The PDK used here is IHP SG13G2 with a modified .lib file: the timing, capacitance and power values were changed, while the .lef, .gds and wire RC files are unchanged. All results below are for the modified .lib, and differ from what the original PDK gives.

## config.mk

```make
export PLATFORM = ihp-sg13g2
export DESIGN_NAME = cmd_port_queue
export DESIGN_NICKNAME = d
export VERILOG_FILES = /design/src/rtl/cmd_port_queue.sv
export SDC_FILE = /design/constraint.sdc
export NUM_CORES = 1
export LEC_CHECK = 0
export BUFFER_PORTS_ARGS = -buffer_cell sg13g2_buf_1
export CAP_MARGIN = 0
export CORE_MARGIN = 18
export CORE_UTILIZATION = 61
export CTS_BUF_LIST = sg13g2_buf_4
export DETAILED_ROUTE_END_ITERATION = 6
export LIB_FILES = /design/modified/sg13g2_stdcell_typ_1p20V_25C.lib
export PLACE_DENSITY = 0.82
export SYNTH_ARGS = -nofsm -noshare
export SYNTH_HDL_FRONTEND = slang
export SYNTH_SLANG_ARGS = --single-unit
```

## constraint.sdc

```tcl
create_clock -name clk -period 1.67 [get_ports clk]
set_clock_uncertainty 0.2 [all_clocks]
set_input_delay 0.334 -clock clk [delete_from_list [all_inputs] [get_ports clk]]
set_output_delay 0.334 -clock clk [all_outputs]
set_load 0.01 [all_outputs]
```

## src/rtl/cmd_port_queue.sv

```systemverilog
// cmd_port_queue: framed command-byte parser with destination filtering,
// SPI-flash opcode decode, a DEPTH-entry command FIFO and single-issue
// tracking toward the Transaction FSM with a done acknowledgement.
// Optional feature macro: CMDP_NACK_EN -- when defined, an invalid opcode
// addressed to MY_ID is answered with ack_valid=1, ack_ok=0.
module cmd_port_queue #(
    parameter logic [3:0] MY_ID  = 4'h2,
    parameter int         ADDR_W = 24,
    parameter int         DEPTH  = 4,
    parameter int         LEN_W  = 4
) (
    input  logic              clk,
    input  logic              rst,
    input  logic              bus_valid,
    input  logic [7:0]        bus_data,
    output logic              bus_ready,
    output logic              cmd_valid,
    input  logic              cmd_ready,
    output logic [3:0]        fsm_opcode,
    output logic              read_write,
    output logic [LEN_W-1:0]  transaction_length,
    output logic [ADDR_W-1:0] cmd_addr,
    input  logic              transaction_done,
    output logic              ack_valid,
    output logic              ack_ok
);
    localparam int ADDR_BYTES = ADDR_W / 8;
    localparam int PW         = $clog2(DEPTH);
    localparam int CNT_W      = (ADDR_BYTES > 1) ? $clog2(ADDR_BYTES) : 1;
    localparam logic [CNT_W-1:0] CNT_LAST = CNT_W'(ADDR_BYTES - 1);
    localparam logic [3:0] OPC_INVALID = 4'hF;

    typedef enum logic [1:0] {S_HDR, S_OPC, S_ADDR, S_PUSH} state_t;

    typedef struct packed {
        logic [3:0]        opc;
        logic              rw;
        logic [LEN_W-1:0]  len;
        logic [ADDR_W-1:0] addr;
    } entry_t;

    state_t            state, state_n;
    logic              match_q;
    logic [LEN_W-1:0]  len_q;
    logic [3:0]        opc_q;
    logic              rw_q;
    logic              bad_q;
    logic [ADDR_W-1:0] addr_q;
    logic [CNT_W-1:0]  cnt_q;
    logic              addr_last;
    logic              push;
    logic              pop;
    logic              busy;
    logic              nack_pend;
    logic              empty;
    logic              full;
    logic [PW:0]       wr_ptr, rd_ptr;
    entry_t            mem [DEPTH];
    entry_t            head;
    logic [3:0]        dec;

    function automatic logic [3:0] decode(input logic [7:0] op);
        case (op)
            8'h02:   return 4'd0;
            8'h03:   return 4'd1;
            8'h20:   return 4'd2;
            8'h52:   return 4'd3;
            8'hD8:   return 4'd4;
            8'h99:   return 4'd5;
            default: return OPC_INVALID;
        endcase
    endfunction

    assign dec       = decode(bus_data);
    assign addr_last = (cnt_q == CNT_LAST);

    // Parser state register
    always_ff @(posedge clk) begin
        if (rst) state <= S_HDR;
        else     state <= state_n;
    end

    // Parser next-state, bus_ready and FIFO write strobe
    always_comb begin
        state_n   = state;
        bus_ready = 1'b0;
        push      = 1'b0;
        case (state)
            S_HDR: begin
                bus_ready = 1'b1;
                if (bus_valid) state_n = S_OPC;
            end
            S_OPC: begin
                bus_ready = 1'b1;
                if (bus_valid) state_n = S_ADDR;
            end
            S_ADDR: begin
                bus_ready = 1'b1;
                if (bus_valid && addr_last) begin
                    if (!match_q)
                        state_n = S_HDR;
                    else if (bad_q)
`ifdef CMDP_NACK_EN
                        state_n = S_PUSH;   // park here until the nack is out
`else
                        state_n = S_HDR;    // silently dropped
`endif
                    else
                        state_n = S_PUSH;
                end
            end
            S_PUSH: begin
                if (bad_q) begin
                    if (!nack_pend) state_n = S_HDR;
                end else if (!full) begin
                    push    = 1'b1;
                    state_n = S_HDR;
                end
            end
            default: state_n = S_HDR;
        endcase
    end

    // Frame field capture as bytes are accepted
    always_ff @(posedge clk) begin
        if (rst) begin
            match_q <= 1'b0;
            len_q   <= '0;
            opc_q   <= '0;
            rw_q    <= 1'b0;
            bad_q   <= 1'b0;
            addr_q  <= '0;
            cnt_q   <= '0;
        end else if (bus_valid && bus_ready) begin
            case (state)
                S_HDR: begin
                    match_q <= (bus_data[7:4] == MY_ID);
                    len_q   <= LEN_W'(bus_data[3:0]);
                    cnt_q   <= '0;
                end
                S_OPC: begin
                    opc_q <= dec;
                    rw_q  <= (dec == 4'd1);
                    bad_q <= (dec == OPC_INVALID);
                end
                S_ADDR: begin
                    addr_q <= ADDR_W'({addr_q, bus_data});
                    cnt_q  <= cnt_q + 1'b1;
                end
                default: ;
            endcase
        end
    end

    assign empty = (wr_ptr == rd_ptr);
    assign full  = (wr_ptr[PW] != rd_ptr[PW]) && (wr_ptr[PW-1:0] == rd_ptr[PW-1:0]);
    assign head  = mem[rd_ptr[PW-1:0]];

    assign cmd_valid = !empty && !busy;
    assign pop       = cmd_valid && cmd_ready;

    // FIFO storage; contents need no reset since outputs are gated by empty
    always_ff @(posedge clk) begin
        if (push) mem[wr_ptr[PW-1:0]] <= '{opc: opc_q, rw: rw_q, len: len_q, addr: addr_q};
    end

    // FIFO pointers, wrapping modulo 2*DEPTH
    always_ff @(posedge clk) begin
        if (rst) begin
            wr_ptr <= '0;
            rd_ptr <= '0;
        end else begin
            if (push) wr_ptr <= wr_ptr + 1'b1;
            if (pop)  rd_ptr <= rd_ptr + 1'b1;
        end
    end

    // Head presentation; zero while the FIFO is empty
    always_comb begin
        fsm_opcode         = '0;
        read_write         = 1'b0;
        transaction_length = '0;
        cmd_addr           = '0;
        if (!empty) begin
            fsm_opcode         = head.opc;
            read_write         = head.rw;
            transaction_length = head.len;
            cmd_addr           = head.addr;
        end
    end

    // Single outstanding command tracking
    always_ff @(posedge clk) begin
        if (rst)                          busy <= 1'b0;
        else if (pop)                     busy <= 1'b1;
        else if (transaction_done && busy) busy <= 1'b0;
    end

`ifdef CMDP_NACK_EN
    logic nack_req;
    assign nack_req = nack_pend ||
                      ((state == S_ADDR) && bus_valid && addr_last && match_q && bad_q);

    // Acknowledge: done-ack has priority, a colliding nack waits one cycle
    always_ff @(posedge clk) begin
        if (rst) begin
            ack_valid <= 1'b0;
            ack_ok    <= 1'b0;
            nack_pend <= 1'b0;
        end else if (transaction_done && busy) begin
            ack_valid <= 1'b1;
            ack_ok    <= 1'b1;
            nack_pend <= nack_req;
        end else if (nack_req) begin
            ack_valid <= 1'b1;
            ack_ok    <= 1'b0;
            nack_pend <= 1'b0;
        end else begin
            ack_valid <= 1'b0;
            ack_ok    <= 1'b0;
        end
    end
`else
    assign nack_pend = 1'b0;

    // Acknowledge completed commands only
    always_ff @(posedge clk) begin
        if (rst) begin
            ack_valid <= 1'b0;
            ack_ok    <= 1'b0;
        end else begin
            ack_valid <= transaction_done && busy;
            ack_ok    <= transaction_done && busy;
        end
    end
`endif

endmodule

```

## ihp-sg13g2_excerpts/config.mk

```make
# Some lines of ihp-sg13g2/config.mk
# The design's config.mk overrides what is set with ?=.
export DONT_USE_CELLS += \
sg13g2_lgcp_1 \
sg13g2_sighold \
sg13g2_slgcp_1 \
sg13g2_dfrbp_2
export IO_PLACER_V ?= Metal2
export IO_PLACER_H ?= Metal3
export MIN_ROUTING_LAYER    ?= Metal2
export MAX_ROUTING_LAYER    ?= Metal5
```

## ihp-sg13g2_excerpts/tech.lef

```lef
# Some lines of ihp-sg13g2/lef/sg13g2_tech.lef
LAYER Metal2
  TYPE ROUTING ;
  DIRECTION VERTICAL ;
  PITCH 0.48 ;
  WIDTH 0.20 ;
END Metal2
LAYER Metal3
  TYPE ROUTING ;
  DIRECTION HORIZONTAL ;
  PITCH 0.42 ;
  WIDTH 0.20 ;
END Metal3
LAYER Metal4
  TYPE ROUTING ;
  DIRECTION VERTICAL ;
  PITCH 0.48 ;
  WIDTH 0.20 ;
END Metal4
LAYER Metal5
  TYPE ROUTING ;
  DIRECTION HORIZONTAL ;
  PITCH 0.42 ;
  WIDTH 0.20 ;
END Metal5
# Some lines of ihp-sg13g2/lef/sg13g2_stdcell.lef
SITE CoreSite
  CLASS CORE ;
  SIZE 0.48 BY 3.78 ;
END CoreSite
```

## ihp-sg13g2_excerpts/setRC.tcl

```tcl
# Some lines of ihp-sg13g2/setRC.tcl
# Resistance in kohm and capacitance in pF, per um of wire. Final timing uses extracted values instead.
set_layer_rc -layer Metal2 -resistance 2.53519E-03 -capacitance 1.69121E-04
set_layer_rc -layer Metal3 -resistance 1.54329E-03 -capacitance 1.82832E-04
set_layer_rc -layer Metal4 -resistance 6.31424E-04 -capacitance 1.66454E-04
set_layer_rc -layer Metal5 -resistance 6.84051E-04 -capacitance 8.57431E-05
set_wire_rc -signal -resistance 2.07259E-03 -capacitance 1.73072E-04
set_wire_rc -clock -resistance 2.48603E-03 -capacitance 1.44812E-04
```

## ihp-sg13g2_excerpts/modified/cells.lib

```liberty
/* Modified .lib (not the original IHP SG13G2 values) */
/* Excerpt of the modified library that the flow read. Cells: for some kinds of gate, the type with
   the most instances after synthesis of the first run. It also covers part of the worst setup path
   after layout of the first run. Delay tables are given for some arcs of that path, cut to the rows
   and columns near its slews and loads. Where several tables fit an arc's edges, the slowest sets
   its delay; tables that set no delay on this path are left out. Further tables are examples, with
   their first few index points only. Other cells, attributes and tables are omitted. */
/* /design/modified/sg13g2_stdcell_typ_1p20V_25C.lib (modified) */
library (sg13g2_stdcell_typ_1p20V_25C) {
  delay_model : table_lookup;
  capacitive_load_unit (1,pf);
  leakage_power_unit : "1pW";
  time_unit : "1ns";
  voltage_unit : "1V";
  nom_voltage : 1.2;
  power_lut_template (POWER_7x7ds1) {
    variable_1 : input_transition_time;
    variable_2 : total_output_net_capacitance;
  }
  lu_table_template (TIMING_DELAY_7x7ds1) {
    variable_1 : input_net_transition;
    variable_2 : total_output_net_capacitance;
  }
  power_lut_template (passive_POWER_7x1ds1) {
    variable_1 : input_transition_time;
  }
  cell (sg13g2_a21oi_1) {
    area : 9.072;
    cell_leakage_power : 111.043;
    pin (Y) {
      direction : "output";
      function : "!((A1*A2)+B1)";
      timing () {
        related_pin : "A1";
        timing_sense : negative_unate;
        timing_type : combinational;
        cell_rise (TIMING_DELAY_7x7ds1) {
          index_1 ("0.0186, 0.0966, 0.174");
          index_2 ("0.001, 0.0234");
          values ( \
            "0.0394046, 0.150111", \
            "0.0610242, 0.177376", \
            "0.0728587, 0.2003" \
          );
        }
      }
    }
    pin (A1) {
      direction : "input";
      capacitance : 0.00250155;
    }
    pin (A2) {
      direction : "input";
      capacitance : 0.00253108;
    }
    pin (B1) {
      direction : "input";
      capacitance : 0.00238898;
    }
  }
  cell (sg13g2_and2_1) {
    area : 9.072;
    cell_leakage_power : 141.738;
    pin (X) {
      direction : "output";
      function : "(A*B)";
      timing () {
        related_pin : "B";
        timing_sense : positive_unate;
        timing_type : combinational;
        cell_fall (TIMING_DELAY_7x7ds1) {
          index_1 ("0.0186, 0.0966");
          index_2 ("0.001, 0.0234");
          values ( \
            "0.0491558, 0.094372", \
            "0.0778927, 0.124014" \
          );
        }
      }
    }
    pin (A) {
      direction : "input";
      capacitance : 0.00279682;
    }
    pin (B) {
      direction : "input";
      capacitance : 0.00278973;
    }
  }
  cell (sg13g2_buf_1) {
    area : 7.2576;
    cell_leakage_power : 72.8092;
    pin (X) {
      direction : "output";
      function : "A";
      timing () {
        related_pin : "A";
        timing_sense : positive_unate;
        timing_type : combinational;
        cell_fall (TIMING_DELAY_7x7ds1) {
          index_1 ("0.0186, 0.0966");
          index_2 ("0.001, 0.0234");
          values ( \
            "0.0574411, 0.117601", \
            "0.0931746, 0.154928" \
          );
        }
      }
    }
    pin (A) {
      direction : "input";
      capacitance : 0.00289714;
    }
  }
  cell (sg13g2_buf_4) {
    area : 14.5152;
    pin (X) {
      direction : "output";
      function : "A";
      timing () {
        related_pin : "A";
        timing_sense : positive_unate;
        timing_type : combinational;
        cell_rise (TIMING_DELAY_7x7ds1) {
          index_1 ("0.0186, 0.0966");
          index_2 ("0.001, 0.0936");
          values ( \
            "0.0772403, 0.159654", \
            "0.122693, 0.206396" \
          );
        }
      }
    }
    pin (A) {
      direction : "input";
      capacitance : 0.00473875;
    }
  }
  cell (sg13g2_dfrbpq_1) {
    area : 48.9888;
    cell_leakage_power : 469.675;
    pin (Q) {
      direction : "output";
      function : "IQ";
    }
    pin (CLK) {
      direction : "input";
      capacitance : 0.00332362;
      internal_power () {
        rise_power (passive_POWER_7x1ds1) {
          index_1 ("0.0186, 0.0966");
          values ( \
            "0.0149132, 0.0143917" \
          );
        }
      }
    }
    pin (D) {
      direction : "input";
      capacitance : 0.00170354;
    }
    pin (RESET_B) {
      direction : "input";
      capacitance : 0.00610399;
    }
    ff (IQ,IQN) {
      clear : "RESET_B'";
      clocked_on : "CLK";
      next_state : "D";
    }
  }
  cell (sg13g2_dfrbpq_2) {
    area : 50.8032;
    pin (Q) {
      direction : "output";
      function : "IQ";
      timing () {
        related_pin : "CLK";
        timing_sense : non_unate;
        timing_type : rising_edge;
        cell_rise (TIMING_DELAY_7x7ds1) {
          index_1 ("0.0186, 0.0966");
          index_2 ("0.001, 0.0468, 0.078");
          values ( \
            "0.140682, 0.200966, 0.237555", \
            "0.172224, 0.232499, 0.269061" \
          );
        }
      }
    }
    pin (CLK) {
      direction : "input";
      capacitance : 0.00333487;
    }
    pin (D) {
      direction : "input";
      capacitance : 0.00170794;
    }
    pin (RESET_B) {
      direction : "input";
      capacitance : 0.00615686;
    }
    ff (IQ,IQN) {
      clear : "RESET_B'";
      clocked_on : "CLK";
      next_state : "D";
    }
  }
  cell (sg13g2_inv_1) {
    area : 5.4432;
    cell_leakage_power : 56.7029;
    pin (Y) {
      direction : "output";
      function : "!(A)";
      timing () {
        related_pin : "A";
        timing_sense : negative_unate;
        timing_type : combinational;
        cell_rise (TIMING_DELAY_7x7ds1) {
          index_1 ("0.0186, 0.0966, 0.174");
          index_2 ("0.001, 0.0234");
          values ( \
            "0.0172743, 0.0713134", \
            "0.0334601, 0.106998", \
            "0.0415458, 0.135265" \
          );
        }
      }
    }
    pin (A) {
      direction : "input";
      capacitance : 0.00252336;
    }
  }
  cell (sg13g2_mux2_1) {
    area : 18.144;
    cell_leakage_power : 140.413;
    pin (X) {
      direction : "output";
      function : "(!S*A0)+(S*A1)";
      internal_power () {
        related_pin : "S";
        rise_power (POWER_7x7ds1) {
          index_1 ("0.0186, 0.0966, 0.174");
          index_2 ("0.001, 0.0234");
          values ( \
            "0.0112552, 0.0117271", \
            "0.0111419, 0.0115899", \
            "0.0111032, 0.0114635" \
          );
        }
      }
    }
    pin (A0) {
      direction : "input";
      capacitance : 0.0030308;
    }
    pin (A1) {
      direction : "input";
      capacitance : 0.00314422;
    }
    pin (S) {
      direction : "input";
      capacitance : 0.00550484;
    }
  }
  cell (sg13g2_mux4_1) {
    area : 38.1024;
    pin (X) {
      direction : "output";
      function : "(A0*(!S0*!S1))+(A1*(S0*!S1))+(A2*(!S0*S1))+(A3*(S0*S1))";
      timing () {
        related_pin : "S0";
        timing_sense : negative_unate;
        timing_type : combinational;
        when : "(A2 * !A3 * S1)";
        cell_fall (TIMING_DELAY_7x7ds1) {
          index_1 ("0.0186, 0.0966, 0.174, 0.3294");
          index_2 ("0.001, 0.0234, 0.039");
          values ( \
            "0.157816, 0.223381, 0.255964", \
            "0.189887, 0.255337, 0.288008", \
            "0.210345, 0.275724, 0.30804", \
            "0.240447, 0.305671, 0.337856" \
          );
        }
      }
    }
    pin (A0) {
      direction : "input";
      capacitance : 0.00303282;
    }
    pin (A1) {
      direction : "input";
      capacitance : 0.00300812;
    }
    pin (A2) {
      direction : "input";
      capacitance : 0.00303134;
    }
    pin (A3) {
      direction : "input";
      capacitance : 0.00309866;
    }
    pin (S0) {
      direction : "input";
      capacitance : 0.00899117;
    }
    pin (S1) {
      direction : "input";
      capacitance : 0.00546967;
    }
  }
  cell (sg13g2_nand2_1) {
    area : 7.2576;
    cell_leakage_power : 70.6837;
    pin (Y) {
      direction : "output";
      function : "!(A*B)";
      timing () {
        related_pin : "A";
        timing_sense : negative_unate;
        timing_type : combinational;
        cell_rise (TIMING_DELAY_7x7ds1) {
          index_1 ("0.0186, 0.0966, 0.174");
          index_2 ("0.001, 0.0234");
          values ( \
            "0.0145395, 0.0555906", \
            "0.0279716, 0.0828883", \
            "0.0346748, 0.104517" \
          );
        }
      }
      internal_power () {
        related_pin : "B";
        rise_power (POWER_7x7ds1) {
          index_1 ("0.0186, 0.0966, 0.174");
          index_2 ("0.001, 0.0234");
          values ( \
            "0.00241687, 0.00259967", \
            "0.00222786, 0.00243101", \
            "0.002372, 0.0023546" \
          );
        }
      }
    }
    pin (A) {
      direction : "input";
      capacitance : 0.00251076;
    }
    pin (B) {
      direction : "input";
      capacitance : 0.00259096;
    }
  }
  cell (sg13g2_nor2_1) {
    area : 7.2576;
    cell_leakage_power : 52.2418;
    pin (Y) {
      direction : "output";
      function : "!(A+B)";
      timing () {
        related_pin : "A";
        timing_sense : negative_unate;
        timing_type : combinational;
        cell_rise (TIMING_DELAY_7x7ds1) {
          index_1 ("0.0186, 0.0966");
          index_2 ("0.001, 0.0234");
          values ( \
            "0.0322999, 0.133146", \
            "0.0505202, 0.157111" \
          );
        }
      }
    }
    pin (A) {
      direction : "input";
      capacitance : 0.00364882;
    }
    pin (B) {
      direction : "input";
      capacitance : 0.00350287;
    }
  }
  cell (sg13g2_o21ai_1) {
    area : 9.072;
    cell_leakage_power : 121.574;
    pin (Y) {
      direction : "output";
      function : "!((A1+A2)*B1)";
      timing () {
        related_pin : "A1";
        timing_sense : negative_unate;
        timing_type : combinational;
        cell_rise (TIMING_DELAY_7x7ds1) {
          index_1 ("0.0186, 0.0966, 0.174");
          index_2 ("0.001, 0.0234, 0.039");
          values ( \
            "0.0380997, 0.127467, 0.188661", \
            "0.0543485, 0.145938, 0.207293", \
            "0.0649139, 0.161746, 0.223325" \
          );
        }
      }
    }
    pin (A1) {
      direction : "input";
      capacitance : 0.00300068;
    }
    pin (A2) {
      direction : "input";
      capacitance : 0.00297313;
    }
    pin (B1) {
      direction : "input";
      capacitance : 0.00285657;
    }
  }
  cell (sg13g2_or2_1) {
    area : 9.072;
    cell_leakage_power : 72.3838;
    pin (X) {
      direction : "output";
      function : "(A+B)";
      timing () {
        related_pin : "A";
        timing_sense : positive_unate;
        timing_type : combinational;
        cell_rise (TIMING_DELAY_7x7ds1) {
          index_1 ("0.0186, 0.0966");
          index_2 ("0.001, 0.0234");
          values ( \
            "0.042275, 0.0917557", \
            "0.0701478, 0.120021" \
          );
        }
      }
    }
    pin (A) {
      direction : "input";
      capacitance : 0.00306125;
    }
    pin (B) {
      direction : "input";
      capacitance : 0.00284843;
    }
  }
  cell (sg13g2_tiehi) {
    area : 7.2576;
    cell_leakage_power : 36.5816;
    pin (L_HI) {
      direction : "output";
      function : "1";
    }
  }
  cell (sg13g2_xor2_1) {
    area : 14.5152;
    cell_leakage_power : 120.131;
    pin (X) {
      direction : "output";
      function : "(A^B)";
      timing () {
        related_pin : "A";
        timing_sense : non_unate;
        timing_type : combinational;
        cell_rise (TIMING_DELAY_7x7ds1) {
          index_1 ("0.0186, 0.0966, 0.174");
          index_2 ("0.001, 0.0234");
          values ( \
            "0.0352357, 0.1144", \
            "0.0524038, 0.13426", \
            "0.06291, 0.150978" \
          );
        }
      }
    }
    pin (A) {
      direction : "input";
      capacitance : 0.00689432;
    }
    pin (B) {
      direction : "input";
      capacitance : 0.00616273;
    }
  }
}
```

Results with the modified .lib:
# Use of the excerpt's cells after synthesis of the first run
synth_cell_usage:
  columns: ["lib_cell", "count", "total_area_um2"]
  rows:
  - ["dfrbpq_1", 180, 8818.0]
  - ["mux2_1", 128, 2322.4]
  - ["nand2_1", 62, 450.0]
  - ["and2_1", 40, 362.9]
  - ["a21oi_1", 38, 344.7]
  - ["mux4_1", 33, 1257.4]
  - ["buf_1", 15, 108.9]
  - ["nor2_1", 13, 94.3]
  - ["o21ai_1", 11, 99.8]
  - ["buf_4", 7, 101.6]
  - ["inv_1", 5, 27.2]
  - ["xor2_1", 3, 43.5]
  - ["or2_1", 3, 27.2]
  - ["tiehi", 1, 7.3]
  - ["other types (17)", 80, 1108.5]
  - ["all cells", 619, 15173.8]

# Cell delays on the worst setup path of the routed design of the first run
# Extracted parasitics: loads include the wires, and delays are computed at the effective capacitance, not at the whole load.
layout_launch:
  path_kind: "register to output"
  launch_clock_arrival_ns: 0.4744
layout_arcs:
  columns: ["lib_cell", "pins", "edge_in_out", "wire_delay_in_ns", "input_slew_ns", "load_pF", "cell_delay_ns"]
  rows:
  - ["dfrbpq_2", "CLK -> Q", "rise -> rise", 0.0000, 0.0558, 0.0402, 0.2071]
  - ["buf_4", "A -> X", "rise -> rise", 0.0003, 0.0769, 0.0762, 0.1774]
  - ["mux4_1", "S0 -> X", "rise -> fall", 0.0006, 0.0992, 0.0257, 0.2606]
  - ["and2_1", "B -> X", "fall -> fall", 0.0008, 0.0850, 0.0040, 0.0797]
  - ["buf_1", "A -> X", "fall -> fall", 0.0000, 0.0199, 0.0132, 0.0908]
layout_path_end:
  arrival_time_ns: 1.2920
  required_time_ns: 1.1360
  setup_slack_ns: -0.1560

Results with the modified .lib:
==> flow_summary.json, run 1 <==
{
  "critPathMaxStageDelay_ns": 0.26,
  "failed_checks": "fanout limit, setup timing",
  "clock_latency_ns": 0.47,
  "holdWs_ns": 0.02960,
  "num_antenna_cells": 0,
  "slowest_stage": "mux4_1",
  "p_switching_mw": 1.575,
  "synth_top_area_cell": "dfrbpq_1",
  "rows": 41,
  "synthTopCellsByArea": "dfrbpq_1 58%, mux2_1 15%, mux4_1 8.3%",
  "port_buffers": 49,
  "area_growth_pct": 18.82,
  "synth_cells": 619,
  "r2r_start": "state[1]$_SDFFE_PP0P_",
  "start_util_pct": 62.19,
  "path_cells": "buf_4 > mux4_1 > and2_1 > buf_1",
  "leakagePower_nw": 355.4,
  "cp.buffers_inverters": 2,
  "cell_internal_pwr_mw": 9.741,
  "end_kind": "output pin",
  "antenna_found_initial": 0,
  "yosysSeqAreaShare_pct": 58.11,
  "hold-path-endpoint": "mem[2][32]$_DFFE_PP_",
  "required_ns": 1.14,
  "hold_depth": 1,
  "firstDrtPassIters": 4,
  "wl_metal4_microns": 535,
  "wl_per_cell_microns": 26.75,
  "rsz0062_at_grt": "yes",
  "cts_root_buffer": "buf_4",
  "synth_seq_cells": 180,
  "power.density_mw_per_mm2": 627.7,
  "multi_input_area_sq_mm": 0.005655,
  "synth.distinct_cells": 31,
  "crit_fanout": 5,
  "drc": 0,
  "grt_pass1_vias": 5894,
  "hpwl_mm": 18.32,
  "p_comb_share_pct": 8.2,
  "grt_max_degree": 17,
  "nFillCells": 963,
  "power_frac_seq_pct": 70.8,
  "place_worst_setup_slack_ns": 0.2022,
  "hp-class": "flop to flop",
  "gp_congestion": 0.5228,
  "drv_fanout": 1,
  "yosys.area.top_type_share_pct": 58.11,
  "period_share_pct": 109.3,
  "drt-metal2-wl_mm": 13.90,
  "final_common_cell": "tiehi",
  "die_w_microns": 193.7,
  "cts.sinks": 180,
  "r2r_end": "mem[3][13]$_DFFE_PP_",
  "coreArea_sq_mm": 0.02440,
  "vdd_drop_max_mv": 4.442,
  "taps": 0,
  "drt_iter0_markers": 292,
  "yosys_warnings": 1,
  "final_cell_mix": "180 x tiehi, 174 x dfrbpq_1, 128 x mux2_1, 62 x nand2_1, 61 x buf_1",
  "pin_count": 50,
  "min_from": "mem[2][32]$_DFFE_PP_",
  "cap_violations": 0,
  "finalWorstSetupSlack_ns": -0.1559,
  "drive_gt1_share_pct": 12.51,
  "syn_area_per_cell_sq_um": 24.51,
  "dr_wl_metal3_mm": 10.78,
  "hold_violations": 0,
  "r2r_cells": 6,
  "overflow": 0,
  "status": "complete, but fails checks",
  "htreeDepth": 5,
  "die_area_sq_mm": 0.03753,
  "synth_area_sq_mm": 0.01517,
  "clk_path_buf_depth": 3,
  "vias": 5425,
  "cts_tree": "done",
  "path_delay_family": "buffers and inverters",
  "tns_ns": -3.834,
  "critical_path_arrival_ns": 1.29,
  "tightest_slew_ns": 0.2991,
  "max_freq_ghz": 0.5477,
  "grt_usage_pct": 9.250,
  "fin_crit_ns": 1.826,
  "seqCellArea_sq_mm": 0.008829,
  "grt_first_pass_wirelength_mm": 40.15,
  "die_y_microns": 193.7,
  "critPathLaunchType": "flop",
  "fin_nets": 946,
  "setup_viol": 34,
  "drt-total-wl_mm": 25.23,
  "vias_per_cell": 5.753,
  "critical_path_class": "flop to output pin",
  "total_power_mw": 11.32,
  "max_slew_margin_pct": 88.07,
  "cts_buffers": 49,
  "ys.flop_type": "dfrbpq_1",
  "clkTransAtPathRegs_ns": 0.06,
  "power.clock.fraction_pct": 21.1,
  "slew_violations": 0,
  "ant_nets": 0,
  "sw_frac_of_total_pct": 13.92,
  "ff2ff_setup_slack_ns": 0.23
}
==> synthesized netlist by cell type (all sizes together) (3+ instances only) <==
| cell type | instances |
|---|---|
| and3 | 4 |
| inv | 5 |
| nor2b | 10 |
| xor2 | 3 |
| nor3 | 3 |
| dfrbpq | 180 |
| nor2 | 14 |
| nand2 | 62 |
| or2 | 3 |
| o21ai | 11 |
| buf | 44 |
| mux2 | 131 |
| nor4 | 3 |
| nand3 | 8 |
| nand4 | 8 |
| a21oi | 38 |
| nand2b | 5 |
| nand3b | 7 |
| and2 | 40 |
| mux4 | 33 |
==> layout make-up <==
type                            instances  share of cell area, %
Sequential cell                       180                  48.97
Inverter                                5                 0.1510
Tie cell                              180                  7.246
Multi-Input combinational cell        389                  31.37
Clock buffer                           49                  3.945
Timing Repair Buffer                  128                  7.960
Clock inverter                         12                 0.3623
==> cells by family (layout without fill, tap and decap cells) <==
| kind of cell | Yosys count | count (layout) | share of synthesized area, % |
|---|---|---|---|
| other | 1 | 180 | 0.04783 |
| XOR/XNOR | 5 | 5 | 0.4783 |
| buffers and inverters | 49 | 194 | 4.604 |
| multiplexers | 164 | 164 | 23.99 |
| AND/OR/NAND/NOR | 169 | 169 | 9.698 |
| AO/OA/AOI/OAI | 51 | 51 | 3.073 |
| flip-flops | 180 | 180 | 58.11 |
==> worst register-to-register path: cells and delay by family, from the launching register on <==
family | cells | stage delay, ns
buffers and inverters | 2 | 0.44
flip-flops | 1 | 0.21
AND/OR/NAND/NOR | 3 | 0.35
multiplexers | 1 | 0.15
==> registers in the layout, summed over array words and instances (netlist names), named ones only <==
signal	flops
cnt_q	2
state	2
opc_q	4
busy	1
ack_ok	1
addr_q	24
rd_ptr	3
rw_q	1
wr_ptr	3
match_q	1
mem	132
len_q	4
==> through the flow <==
step | utilization, % | cell area [sq um] | std cells
finish | 73.89 | 18030 | 943
CTS | 73.45 | 17920 | 939
detailed placement | 68.43 | 16700 | 860
global placement | 68.43 | 16700 | 860
global route | 73.89 | 18030 | 943
floorplan | - | 16470 | 798
==> how the worst max path moves through the flow <==
stage	depth (start not counted)	slack, ns	endpoint
2_1_floorplan	4	0.29	cmd_addr[0]
3_3_place_gp	6	0.23	cmd_addr[9]
3_5_place_dp	6	0.20	cmd_addr[20]
4_1_cts	5	-0.16	cmd_addr[7]
5_1_grt	6	-0.24	cmd_addr[18]
6_report	4	-0.16	fsm_opcode[3]
==> power by group through the flow <==
stage	sequential (mW)	combinational, mW	clock (mW)
floorplan	8.11	0.663	0
global placement	8.12	0.751	0
detailed placement	8.13	0.761	0
CTS	8.01	0.893	2.40
global route	8.00	0.971	2.58
finish	8.01	0.924	2.39
==> timing repair <==
| action | 4_1_cts | 5_1_grt |
|---|---|---|
| setup endpoints to repair | 34 | 34 |
| hold buffers | 12 | 0 |
| hold endpoints to repair | 31 | 0 |
| gates resized for setup | 32 | 31 |
| pin swaps | 0 | 2 |
| setup buffers | 6 | 5 |
==> layer usage <==
layer,up-vias,GRT usage [%],part of all wire (%)
Metal4,2,0.1660,2.1
Metal1,2837,-,-
Metal2,2480,23.63,55
Metal3,106,14.22,43
Metal5,-,0,0.055
(Power assumes the default switching activity.)
==> run 2: changes to the inputs <==
--- a/config.mk
+++ b/config.mk
@@ -7,7 +7,6 @@
 export LEC_CHECK = 0
 export BUFFER_PORTS_ARGS = -buffer_cell sg13g2_buf_1
 export CAP_MARGIN = 0
-export CORE_MARGIN = 18
 export CORE_UTILIZATION = 61
 export CTS_BUF_LIST = sg13g2_buf_4
 export DETAILED_ROUTE_END_ITERATION = 6
Results with the modified .lib:
==> run 2 against run 1 <==
The flow still finishes with violations (fanout limit, setup timing). Fmax rose by 0.32%. Hold slack better by 0.011 ns. Die area shrank 1.0%. Cell count up 0.64%. Via count increased by 0.57%. Critical path type unchanged.
==> flow_summary.json, run 2 (synthesis results as in run 1) <==
{
  "critical_path_class": "flop to output pin",
  "max_freq_ghz": 0.5494,
  "power.density_mw_per_mm2": 627.8,
  "cap_violations": 0,
  "grt_first_pass_wirelength_mm": 40.57,
  "antenna_found_initial": 0,
  "leakagePower_nw": 352.8,
  "hpwl_mm": 18.34,
  "tightest_slew_ns": 0.3470,
  "drv_fanout": 1,
  "clkTransAtPathRegs_ns": 0.06,
  "vias": 5456,
  "pin_count": 50,
  "nFillCells": 982,
  "p_switching_mw": 1.574,
  "failed_checks": "fanout limit, setup timing",
  "final_cell_mix": "180 x tiehi, 172 x dfrbpq_1, 128 x mux2_1, 64 x buf_1, 62 x nand2_1",
  "clock_latency_ns": 0.47,
  "slew_violations": 0,
  "die_area_sq_mm": 0.03714,
  "cts_buffers": 49,
  "drc": 0,
  "drt-total-wl_mm": 25.98,
  "start_util_pct": 62.19,
  "grt_pass1_vias": 5850,
  "drt_iter0_markers": 265,
  "grt_max_degree": 17,
  "port_buffers": 49,
  "cts.sinks": 180,
  "status": "complete, but fails checks",
  "fin_crit_ns": 1.820,
  "cts_tree": "done",
  "vdd_drop_max_mv": 6.042,
  "die_y_microns": 192.7,
  "cts_root_buffer": "buf_4",
  "firstDrtPassIters": 6,
  "multi_input_area_sq_mm": 0.005650,
  "fin_nets": 952,
  "ant_nets": 0,
  "area_growth_pct": 18.78,
  "crit_fanout": 3,
  "hold_violations": 0,
  "sw_frac_of_total_pct": 13.91,
  "holdWs_ns": 0.04024,
  "hp-class": "flop to flop",
  "taps": 0,
  "place_worst_setup_slack_ns": 0.1955,
  "period_share_pct": 109.0,
  "rows": 41,
  "vias_per_cell": 5.749,
  "end_kind": "output pin",
  "setup_viol": 34,
  "required_ns": 1.14,
  "num_antenna_cells": 0,
  "critPathLaunchType": "flop",
  "drive_gt1_share_pct": 12.75,
  "clk_path_buf_depth": 3,
  "power_frac_seq_pct": 70.9,
  "die_w_microns": 192.7,
  "final_common_cell": "tiehi",
  "wl_per_cell_microns": 27.38,
  "cell_internal_pwr_mw": 9.740,
  "largest_reg_flops": 132,
  "coreArea_sq_mm": 0.02440,
  "overflow": 0,
  "grt_usage_pct": 9.559,
  "rsz0062_at_grt": "yes",
  "finalWorstSetupSlack_ns": -0.1501,
  "tns_ns": -4.487,
  "utilization_pct": 73.87,
  "seqCellArea_sq_mm": 0.008833,
  "critical_path_arrival_ns": 1.29,
  "power.clock.fraction_pct": 21.0,
  "p_comb_share_pct": 8.2,
  "htreeDepth": 5,
  "max_slew_margin_pct": 86.16,
  "gp_congestion": 0.5261
}
[run 2: final cells by class]
| cell class | count | share of cell area [%] |
|---|---|---|
| multi-input cells | 389 | 31.35 |
| repair buffers | 134 | 7.942 |
| flip-flops and latches | 180 | 49.00 |
| tie cells | 180 | 7.248 |
| inverters | 5 | 0.1510 |
| clock buffers | 49 | 3.946 |
| clock inverters | 12 | 0.3624 |
[run 2: path summary, 6_finish.rpt]
kind                          start                   end  slack (ns)  cells past startpoint
max          rd_ptr[0]$_SDFFE_PP0P_           cmd_addr[2]       -0.15                      6
min            mem[1][32]$_DFFE_PP_  mem[1][32]$_DFFE_PP_        0.04                      1
max reg2reg  wr_ptr[0]$_SDFFE_PP0P_  mem[2][19]$_DFFE_PP_        0.19                      6
min reg2reg    mem[1][32]$_DFFE_PP_  mem[1][32]$_DFFE_PP_        0.04                      1
[run 2: metrics by stage]
stage,area (sq um),instances,power [mW]
2_1_floorplan,16470,798,8.769
3_3_place_gp,16670,860,8.884
3_5_place_dp,16670,860,8.898
4_1_cts,17920,943,11.28
6_report,18020,949,11.31
5_1_grt,18020,949,11.57
[run 2: metal layers]
layer   vias to the layer above  track usage (%)  wire [microns]
Metal5                        -                0               7
Metal2                     2497            25.22           14750
Metal3                      111            13.86           10520
Metal1                     2846                -               -
Metal4                        2           0.3716             711
[run 2: power groups by stage]
stage,Clock (mW),Sequential [mW],Combinational (mW)
after global placement,0,8.13,0.755
after global routing,2.58,8.01,0.973
after detailed placement,0,8.13,0.767
final,2.37,8.02,0.925
after CTS,2.38,8.02,0.881
after floorplan,0,8.11,0.663
[run 2: what timing repair did]
| item | CTS | global route |
|---|---|---|
| setup buffers | 10 | 6 |
| pin swaps | 13 | 2 |
| gates cloned | 0 | 0 |
| hold buffers | 12 | 0 |
| endpoints found under the hold margin | 28 | 0 |
| endpoints found under the setup margin | 34 | 34 |
| gates resized for setup | 46 | 16 |
[run 2: critical path, stage by stage (launching register included)]
cell	delay (ns)
dfrbpq_2	0.17
xnor2_1	0.09
nand3b_1	0.14
buf_4	0.15
buf_1	0.11
and2_1	0.07
buf_1	0.10
==> run 3: changes to the inputs <==
--- a/config.mk
+++ b/config.mk
@@ -5,13 +5,14 @@
 export SDC_FILE = /design/constraint.sdc
 export NUM_CORES = 1
 export LEC_CHECK = 0
+export ABC_AREA = 1
 export BUFFER_PORTS_ARGS = -buffer_cell sg13g2_buf_1
 export CAP_MARGIN = 0
-export CORE_UTILIZATION = 61
+export CORE_UTILIZATION = 62
 export CTS_BUF_LIST = sg13g2_buf_4
 export DETAILED_ROUTE_END_ITERATION = 6
 export LIB_FILES = /design/modified/sg13g2_stdcell_typ_1p20V_25C.lib
-export PLACE_DENSITY = 0.82
+export PLACE_DENSITY = 0.83
 export SYNTH_ARGS = -nofsm -noshare
 export SYNTH_HDL_FRONTEND = slang
 export SYNTH_SLANG_ARGS = --single-unit
Results with the modified .lib:
==> run 3 against run 2 <==
The run still ends with fanout limit, setup timing unresolved. Non-clock buffer count increased by 62. Fmax increased by 0.52%. Die area increased by 4.7%. Power increased by 5.3%. Setup slack improved by 0.0093 ns. First-iteration DRC count increased by 71%. Largest cell class unchanged.
==> flow_summary.json, run 3 <==
{
  "max_freq_ghz": 0.5522,
  "synth.distinct_cells": 24,
  "p_comb_share_pct": 9.4,
  "finalWorstSetupSlack_ns": -0.1408,
  "synthTopCellsByArea": "dfrbpq_1 54%, o21ai_1 13%, nand2_1 9.0%",
  "cap_violations": 0,
  "max_slew_margin_pct": 91.14,
  "grt_usage_pct": 10.49,
  "period_share_pct": 108.4,
  "critical_path_class": "flop to output pin",
  "hp-class": "flop to flop",
  "yosysSeqAreaShare_pct": 54.09,
  "power.density_mw_per_mm2": 590.4,
  "cts_root_buffer": "buf_4",
  "coreArea_sq_mm": 0.02568,
  "cts_tree": "done",
  "antenna_found_initial": 0,
  "cts_buffers": 49,
  "r2r_start": "wr_ptr[0]$_SDFFE_PP0P_",
  "clkTransAtPathRegs_ns": 0.05,
  "rows": 42,
  "largest_reg_flops": 132,
  "num_antenna_cells": 0,
  "ant_nets": 0,
  "die_area_sq_mm": 0.03887,
  "synth_area_sq_mm": 0.01630,
  "cp-startpoint": "rd_ptr[1]$_SDFFE_PP0P_",
  "grt_max_degree": 17,
  "pin_count": 50,
  "hold-path-endpoint": "mem[0][14]$_DFFE_PP_",
  "required_ns": 1.14,
  "yosys_warnings": 1,
  "status": "complete, but fails checks",
  "die_w_microns": 197.2,
  "failed_checks": "fanout limit, setup timing",
  "critical_path_arrival_ns": 1.28,
  "yosys.area.top_type_share_pct": 54.09,
  "final_cell_mix": "239 x o21ai_1, 181 x nand2_1, 180 x tiehi, 172 x dfrbpq_1, 96 x inv_1",
  "fin_cells": 1397,
  "htreeDepth": 5,
  "syn_area_per_cell_sq_um": 15.81,
  "p_switching_mw": 1.896,
  "tns_ns": -4.076,
  "min_from": "mem[0][14]$_DFFE_PP_",
  "cts.sinks": 180,
  "port_buffers": 49,
  "start_util_pct": 63.48,
  "clk_path_buf_depth": 3,
  "sw_frac_of_total_pct": 15.92,
  "drt-metal2-wl_mm": 17.37,
  "ys.flop_type": "dfrbpq_1",
  "synth_top_area_cell": "dfrbpq_1",
  "dp_cells": 1293,
  "area_growth_pct": 23.75,
  "path_cells": "xnor2_1 > nand3_1 > buf_8 > buf_16 > nand2_2 > inv_4 > buf_8",
  "slew_violations": 0,
  "cell_internal_pwr_mw": 10.01,
  "ff2ff_setup_slack_ns": 0.02,
  "tightest_slew_ns": 0.2221,
  "dr_wl_metal3_mm": 13.00,
  "drive_gt1_share_pct": 15.96,
  "drc": 0,
  "r2r_end": "mem[1][31]$_DFFE_PP_",
  "firstDrtPassIters": 4,
  "power.clock.fraction_pct": 20.1,
  "holdWs_ns": 0.01931,
  "grt_pass1_vias": 7643,
  "fin_crit_ns": 1.811,
  "synth_top_cells_by_count": "239 x o21ai_1, 203 x nand2_1, 180 x dfrbpq_1",
  "wl_per_cell_microns": 22.88,
  "drt_iter0_markers": 454,
  "synth.most_common_cell": "o21ai_1",
  "crit_fanout": 7,
  "vdd_drop_max_mv": 8.100,
  "hold_violations": 0,
  "taps": 0,
  "hold_depth": 2,
  "synth_cells": 1031,
  "setup_viol": 34,
  "grt_first_pass_wirelength_mm": 48.32,
  "vias": 7834,
  "synth_seq_cells": 180,
  "power_frac_seq_pct": 70.5,
  "clock_latency_ns": 0.48,
  "final_common_cell": "o21ai_1",
  "drt-total-wl_mm": 31.96,
  "slowest_stage": "dfrbpq_2",
  "hpwl_mm": 21.31,
  "vias_per_cell": 5.608,
  "critPathLaunchType": "flop",
  "cp_common_cell": "buf_8",
  "end_kind": "output pin",
  "drv_fanout": 1,
  "fin_nets": 1400,
  "wl_metal4_mm": 1.555,
  "die_y_microns": 197.2,
  "r2r_cells": 14,
  "gp_congestion": 0.4952,
  "leakagePower_nw": 360.1,
  "critPathMaxStageDelay_ns": 0.18,
  "rsz0062_at_grt": "yes",
  "overflow": 0
}
## run 3: kinds of logic after synthesis
| family | after synthesis | share of synthesized area, % |
|---|---|---|
| AO/OA/AOI/OAI | 271 | 15.08 |
| XOR/XNOR | 9 | 0.8013 |
| buffers and inverters | 183 | 10.92 |
| flip-flops | 180 | 54.09 |
| other | 1 | 0.04452 |
| AND/OR/NAND/NOR | 387 | 19.07 |
## run 3: layout make-up
cell class / count / area, sq um
Sequential cell: 180 / 8833
Tie cell: 180 / 1306
Timing Repair Buffer: 196 / 2720
Clock inverter: 12 / 65.32
Multi-Input combinational cell: 667 / 5777
Clock buffer: 49 / 711.2
Inverter: 113 / 762.0
Fill cell: 1017 / 5507
## run 3: worst max-delay path by stage
stage / end / slack (ns) / cells past startpoint
floorplan: cmd_addr[0] / 0.50 / 8
global placement: transaction_length[0] / 0.28 / 7
detailed placement: mem[0][23]$_DFFE_PP_ / 0.25 / 7
CTS: cmd_addr[7] / -0.11 / 7
global route: cmd_addr[21] / -0.26 / 7
finish: cmd_addr[9] / -0.14 / 7
## run 3: per-layer routing
metal | track usage [%] | vias to the layer above | share of wire (%)
Metal5 | 0 | - | 0.13
Metal2 | 27.23 | 3546 | 54
Metal3 | 15.69 | 284 | 41
Metal1 | - | 3998 | -
Metal4 | 0.3306 | 6 | 4.9
## run 3: metrics by stage
step / setup slack (ns) / power (mW) / utilization, % / area [sq um]
after floorplan: 0.4975 / 9.123 / - / 17600
after global placement: 0.2814 / 9.313 / 68.73 / 17650
after detailed placement: 0.2468 / 9.341 / 68.73 / 17650
after CTS: -0.1144 / 11.76 / 75.54 / 19400
after global routing: -0.2641 / 12.22 / 78.56 / 20170
final: -0.1408 / 11.91 / 78.56 / 20170
## run 3: timing repair
action / CTS / global route
endpoints found under the setup margin: 34 / 138
resized for setup: 120 / 115
pin swaps: 5 / 3
setup buffers: 20 / 7
gates cloned: 0 / 0
endpoints found under the hold margin: 29 / 0
hold buffers: 16 / 0
## run 3: power groups by stage
stage                     clock network [mW]  logic [mW]  registers, mW
after global placement                     0       0.804           8.51
after detailed placement                   0       0.828           8.51
after floorplan                            0       0.641           8.48
after global routing                    2.58        1.23           8.41
after CTS                               2.37       0.987           8.40
final                                   2.39        1.12           8.40
## run 3: worst max-delay path: cells and delay by family, from the launching register on
family                    cells  cell delay, ns
buffers and inverters         4            0.35
DFF                           1            0.18
xor gates and xnor gates      1            0.09
and+or+nand+nor               2            0.18
